**src/rtl/mem_arbiter_if.sv**
```systemverilog
// rtl/mem_arbiter_if.sv - two-port requester and memory-side signal bundle for mem_arbiter
interface mem_arbiter_if;
  logic        iReq0, iReq1;
  logic [31:0] iAddr0, iAddr1;
  logic [31:0] iWData0, iWData1;
  logic        iRW0, iRW1;
  logic        oAck0, oAck1;
  logic [31:0] oRData0, oRData1;
  logic        oErr;
  logic [31:0] oMemAddr;
  logic [31:0] oMemData;
  logic        oMemRW;
  logic        oMemEn;
  logic [31:0] iMemData;
  logic        iMemReady;

  modport master (
    output iReq0, iReq1, iAddr0, iAddr1, iWData0, iWData1, iRW0, iRW1,
    output iMemData, iMemReady,
    input  oAck0, oAck1, oRData0, oRData1, oErr,
    input  oMemAddr, oMemData, oMemRW, oMemEn
  );

  modport slave (
    input  iReq0, iReq1, iAddr0, iAddr1, iWData0, iWData1, iRW0, iRW1,
    input  iMemData, iMemReady,
    output oAck0, oAck1, oRData0, oRData1, oErr,
    output oMemAddr, oMemData, oMemRW, oMemEn
  );
endinterface

```
**src/rtl/mem_arbiter.sv**
```systemverilog
// rtl/mem_arbiter.sv - two-port memory arbiter with fair tie-break and wait timeout
module mem_arbiter #(
  parameter int TIMEOUT = 16
) (
  input  logic         iClk,
  input  logic         iRst,
  mem_arbiter_if.slave bus
);

  typedef enum logic [1:0] {IDLE, BUSY0, BUSY1} state_t;

  state_t      state, state_next;
  logic        last;
  logic [7:0]  wait_cnt;
  logic [31:0] addr_q, wdata_q;
  logic        rw_q;
  logic        ack0_q, ack1_q, err_q;
  logic [31:0] rdata0_q, rdata1_q;
  logic        grant0, grant1, done_ok, done_to;

  always_ff @(posedge iClk or posedge iRst) begin
    if (iRst) state <= IDLE;
    else      state <= state_next;
  end

  always_comb begin
    state_next = state;
    grant0     = 1'b0;
    grant1     = 1'b0;
    done_ok    = 1'b0;
    done_to    = 1'b0;
    case (state)
      IDLE: begin
        // On a tie, the port that did not complete last gets the grant
        if (bus.iReq0 && (!bus.iReq1 || last)) begin
          grant0     = 1'b1;
          state_next = BUSY0;
        end else if (bus.iReq1) begin
          grant1     = 1'b1;
          state_next = BUSY1;
        end
      end
      BUSY0, BUSY1: begin
        if (bus.iMemReady) begin
          done_ok    = 1'b1;
          state_next = IDLE;
        end else if (wait_cnt == 8'(TIMEOUT - 1)) begin
          done_to    = 1'b1;
          state_next = IDLE;
        end
      end
      default: state_next = IDLE;
    endcase
  end

  always_ff @(posedge iClk or posedge iRst) begin
    if (iRst) begin
      last     <= 1'b1;
      wait_cnt <= 8'd0;
      addr_q   <= 32'd0;
      wdata_q  <= 32'd0;
      rw_q     <= 1'b1;
      ack0_q   <= 1'b0;
      ack1_q   <= 1'b0;
      err_q    <= 1'b0;
      rdata0_q <= 32'd0;
      rdata1_q <= 32'd0;
    end else begin
      ack0_q <= 1'b0;
      ack1_q <= 1'b0;
      err_q  <= 1'b0;
      if (grant0 || grant1) begin
        addr_q   <= grant0 ? bus.iAddr0  : bus.iAddr1;
        wdata_q  <= grant0 ? bus.iWData0 : bus.iWData1;
        rw_q     <= grant0 ? bus.iRW0    : bus.iRW1;
        wait_cnt <= 8'd0;
      end else if (state != IDLE && !done_ok && !done_to) begin
        wait_cnt <= wait_cnt + 8'd1;
      end
      if (done_ok || done_to) begin
        last  <= (state == BUSY1);
        err_q <= done_to;
        if (state == BUSY0) begin
          ack0_q <= 1'b1;
          if (rw_q) rdata0_q <= done_ok ? bus.iMemData : 32'd0;
        end else begin
          ack1_q <= 1'b1;
          if (rw_q) rdata1_q <= done_ok ? bus.iMemData : 32'd0;
        end
      end
    end
  end

  assign bus.oMemEn   = (state != IDLE);
  assign bus.oMemAddr = addr_q;
  assign bus.oMemData = wdata_q;
  assign bus.oMemRW   = rw_q;
  assign bus.oAck0    = ack0_q;
  assign bus.oAck1    = ack1_q;
  assign bus.oErr     = err_q;
  assign bus.oRData0  = rdata0_q;
  assign bus.oRData1  = rdata1_q;

endmodule
```
**src/flat_wrapper.sv**
```systemverilog
// flat-port wrapper written by rule: the top's interface ports become plain ports
module mem_arbiter_flat 
#(
  parameter int TIMEOUT = 16
)
  (iClk, iRst, bus_iReq0, bus_iReq1, bus_iAddr0, bus_iAddr1, bus_iWData0, bus_iWData1, bus_iRW0, bus_iRW1, bus_iMemData, bus_iMemReady, bus_oAck0, bus_oAck1, bus_oRData0, bus_oRData1, bus_oErr, bus_oMemAddr, bus_oMemData, bus_oMemRW, bus_oMemEn);
  mem_arbiter_if bus_i ();
  input  logic iClk;
  input  logic iRst;
  input wire logic [$bits(bus_i.iReq0)-1:0] bus_iReq0;
  input wire logic [$bits(bus_i.iReq1)-1:0] bus_iReq1;
  input wire logic [$bits(bus_i.iAddr0)-1:0] bus_iAddr0;
  input wire logic [$bits(bus_i.iAddr1)-1:0] bus_iAddr1;
  input wire logic [$bits(bus_i.iWData0)-1:0] bus_iWData0;
  input wire logic [$bits(bus_i.iWData1)-1:0] bus_iWData1;
  input wire logic [$bits(bus_i.iRW0)-1:0] bus_iRW0;
  input wire logic [$bits(bus_i.iRW1)-1:0] bus_iRW1;
  input wire logic [$bits(bus_i.iMemData)-1:0] bus_iMemData;
  input wire logic [$bits(bus_i.iMemReady)-1:0] bus_iMemReady;
  output wire logic [$bits(bus_i.oAck0)-1:0] bus_oAck0;
  output wire logic [$bits(bus_i.oAck1)-1:0] bus_oAck1;
  output wire logic [$bits(bus_i.oRData0)-1:0] bus_oRData0;
  output wire logic [$bits(bus_i.oRData1)-1:0] bus_oRData1;
  output wire logic [$bits(bus_i.oErr)-1:0] bus_oErr;
  output wire logic [$bits(bus_i.oMemAddr)-1:0] bus_oMemAddr;
  output wire logic [$bits(bus_i.oMemData)-1:0] bus_oMemData;
  output wire logic [$bits(bus_i.oMemRW)-1:0] bus_oMemRW;
  output wire logic [$bits(bus_i.oMemEn)-1:0] bus_oMemEn;
  assign bus_i.iReq0 = bus_iReq0;
  assign bus_i.iReq1 = bus_iReq1;
  assign bus_i.iAddr0 = bus_iAddr0;
  assign bus_i.iAddr1 = bus_iAddr1;
  assign bus_i.iWData0 = bus_iWData0;
  assign bus_i.iWData1 = bus_iWData1;
  assign bus_i.iRW0 = bus_iRW0;
  assign bus_i.iRW1 = bus_iRW1;
  assign bus_i.iMemData = bus_iMemData;
  assign bus_i.iMemReady = bus_iMemReady;
  assign bus_oAck0 = bus_i.oAck0;
  assign bus_oAck1 = bus_i.oAck1;
  assign bus_oRData0 = bus_i.oRData0;
  assign bus_oRData1 = bus_i.oRData1;
  assign bus_oErr = bus_i.oErr;
  assign bus_oMemAddr = bus_i.oMemAddr;
  assign bus_oMemData = bus_i.oMemData;
  assign bus_oMemRW = bus_i.oMemRW;
  assign bus_oMemEn = bus_i.oMemEn;
  mem_arbiter #(.TIMEOUT(TIMEOUT)) u_core (.iClk(iClk), .iRst(iRst), .bus(bus_i));
endmodule
```
**config.mk**
```make
export PLATFORM = asap7
export DESIGN_NAME = mem_arbiter_flat
export DESIGN_NICKNAME = d
export VERILOG_FILES = /design/src/rtl/mem_arbiter_if.sv /design/src/rtl/mem_arbiter.sv /design/src/flat_wrapper.sv
export SDC_FILE = /design/constraint.sdc
export NUM_CORES = 1
export LEC_CHECK = 0
export BUFFER_PORTS_ARGS = -buffer_cell BUFx2_ASAP7_75t_R
export CORE_MARGIN = 1.5
export CORE_UTILIZATION = 40
export CORNER = BC
export DETAILED_ROUTE_END_ITERATION = 7
export GPL_ROUTABILITY_DRIVEN = 0
export PLACE_DENSITY = 0.67
export SYNTH_ARGS = -nofsm -noshare
export SYNTH_HDL_FRONTEND = slang
export SYNTH_SLANG_ARGS = --single-unit
```
**constraint.sdc**
```tcl
# times in ps, capacitances in fF
create_clock -name iClk -period 480 [get_ports iClk]
set_input_delay 48 -clock iClk [delete_from_list [all_inputs] [get_ports iClk]]
set_output_delay 48 -clock iClk [all_outputs]
set_load 2 [all_outputs]
```
==> impl_metrics.tcl <==
set metrics [dict create \
    outcome "complete, no violations" \
    diodes 0 \
    syn_to_final_growth_pct 30.0 \
    min_path_type "input pin to flip-flop" \
    cp.arrival_ps 345 \
    layout-drive-gt1-share_pct 43.8 \
    setup_tns_ps 0 \
    irDropWorstVdd_mv 6.31 \
    finClkSkew_ps 4.02 \
    die_h_um 19.6 \
    finalNetCount 1347 \
    synthTopCellsByArea "DFFASRHQNx1 49%, OA22x2 8.2%, INVx1 7.1%, OA21x2 6.3%, NAND2x1 5.1%" \
    cts_sinks 143 \
    critPathCaptureType "flip-flop" \
    drv_cap 0 \
    synth_largest_area_cell "DFFASRHQNx1" \
    crit_chain "AND2x4 -> INVx1 -> AO21x2 -> BUFx6f -> NAND2x1 -> OA21x2" \
    syn_area_um2 111 \
    period_share_pct 62.2 \
    synth-main-ff-cell "DFFASRHQNx1" \
    dieArea_um2 386 \
    grt_setup_unrepaired "no" \
    yosysWarnings 1 \
    core_area_um2 273 \
    start_util_pct 40.6 \
    max_stage_delay_ps 94 \
    setup_violations 0 \
    cts.hold.buffers_added 0 \
    timing.hold.ws_ps 2.54 \
    first_global_vias 7981 \
    powerDensity_mw_per_mm2 18000 \
    tightest_slew_ps 243 \
    postRouteAntennaNets 0 \
    path_class "flip-flop to flip-flop" \
    path_clk_slew_ps 12 \
    rows 61 \
    ctsResizeCount 0 \
    drt_wl_total_um 3000 \
    fillCellCount 1531 \
    drv_slew 0 \
    p_leak_nw 64.3 \
    clock_latency_ps 62 \
    ys_ff_latch 143 \
    grt_usage_pct 9.14 \
    via_per_inst 6.68 \
    drcViolationCount 0 \
    hpwl_um 2170 \
    wire_per_inst_um 2.28 \
    grt_pass1_wl_um 4550 \
    synth_common_cells "180 x INVx1, 143 x DFFASRHQNx1, 68 x OA21x2, 65 x NAND2x1, 62 x OA22x2" \
    cts_tree "built" \
    syn_inst 772 \
    finalNonFillerCells 1314 \
    root_buffer "BUFx4" \
    required_ps 527 \
    clock.fmax_mhz 3350 \
    post-route-min-period_ps 298 \
    postSynthAreaPerCell_um2 0.143 \
    regToRegSetupSlack_ps 182 \
    ios 300 \
    grt_max_degree 97 \
    cp_slowest_cell "DFFASRHQNx1" \
    cts_setup_buffers 0 \
    port_buffers 299 \
    htreeDepth 4 \
    cp-start-kind "flip-flop" \
    critical_path_buf_inv_count 2 \
    grt.overflow.total 0 \
    slew_headroom_pct 23.9 \
    synthArstFlopShare_pct 100 \
    yosysUniqueCellTypes 36 \
    numCtsBuffers 17 \
    dr.pass1.iters 4 \
    fp.dieW_um 19.6 \
    clock_path_buffers 2 \
    ys_seq_area_share_pct 49.0 \
    drt_iter0_drc 231 \
    placed_cells 1283 \
    synth_most_common_cell "INVx1" \
    path_delay_family "flip-flops" \
    synth_top_area_share_pct 49.0 \
    critical_path_peak_fanout 96 \
    vias 8773 \
    finalHoldViolCount 0 \
]
## worst reg2reg max path, stage by stage, from the launching register on
cell	delay, ps
DFFASRHQNx1	94
AND2x4	33
INVx1	13
AO21x2	22
BUFx6f	29
NAND2x1	74
OA21x2	19
## cell type report
class                   instances  area [um^2]  area share, %
clock buffers                  19         3.78           2.62
clock inverters                12         1.81           1.26
well taps                     122         3.56           2.47
flip-flops and latches        143         54.2           37.6
tie cells                     143         6.25           4.34
inverters                     180         7.90           5.49
repair buffers                309         22.8           15.8
multi-input cells             386         43.7           30.3
## cell families (layout without fill, tap and decap cells)
group	count (synthesis)	count (layout)	synth area share, %
buf+inv	242	520	11.6
xor+xnor	1	1	0.145
flops	143	143	49.0
fa+ha+maj	1	1	0.118
other cells	1	143	0.0395
simple gates	161	161	14.4
compound gates	223	223	24.8
## power breakdown
| group | internal (mW) | switching, mW | total, mW |
|---|---|---|---|
| Clock | 0.238 | 0.201 | 0.440 |
| Combinational | 0.593 | 0.643 | 1.24 |
| Sequential | 0.756 | 0.159 | 0.914 |
| Total | 1.59 | 1.00 | 2.59 |
## cell usage in the layout, fill, tap and decap left out, drive strengths merged, types with 3 or more instances in the layout
cell type and n:
DFFASRHQN 143, AO21 34, TIEHI 143, AND2 5
INV 189, AOI21 4, AO211 6, OR4 36
NOR2 5, NAND2 65, AND4 5, CKINVDC 3
AO32 6, OR2 3, AOI211 3, AND5 32
OAI21 33, AND3 4, BUF 328, OA21 68
OA22 62
## layer usage
metal	vias up	wire length (um)	GRT usage, %
M7	-	0	0
M6	0	0	0
M5	4	145	2.94
M4	148	479	5.52
M3	664	1210	15.1
M2	4695	1160	22.1
M1	3262	-	-
## state kept, by name, indices dropped and copies added, names as in the netlist
signal,cells
u_core.bus.oRData1,32
u_core.wait_cnt,8
u_core.bus.oMemAddr,32
u_core.bus.oAck1,1
u_core.bus.oAck0,1
u_core.bus.oMemData,32
u_core.bus.oRData0,32
u_core.bus.oErr,1
u_core.last,1
u_core.bus.oMemRW,1
u_core.state,2
## through the flow
step / cell area [um^2] / total power [mW] / util [%] / setup WS, ps
2_1_floorplan: 117 / 1.83 / - / 59.2
3_3_place_gp: 138 / 2.15 / 50.7 / 189
3_5_place_dp: 138 / 2.16 / 50.7 / 184
4_1_cts: 144 / 2.60 / 52.7 / 183
5_1_grt: 144 / 2.68 / 52.7 / 175
6_report: 144 / 2.59 / 52.7 / 182
## final timing paths
path	from	end	cells after the start
min in group asynchronous	iRst	u_core.bus.oMemData[20]	2
worst max-delay path	u_core.state[0]	u_core.bus.oMemAddr[5]	6
max in group asynchronous	iRst	u_core.bus.oMemRW	2
worst min-delay path	bus_iAddr1[31]	u_core.bus.oMemAddr[31]	3
worst max register to register	u_core.state[0]	u_core.bus.oMemAddr[5]	6
worst min register to register	u_core.bus.oRData0[13]	u_core.bus.oRData0[13]	1
(Power assumes the default switching activity.)
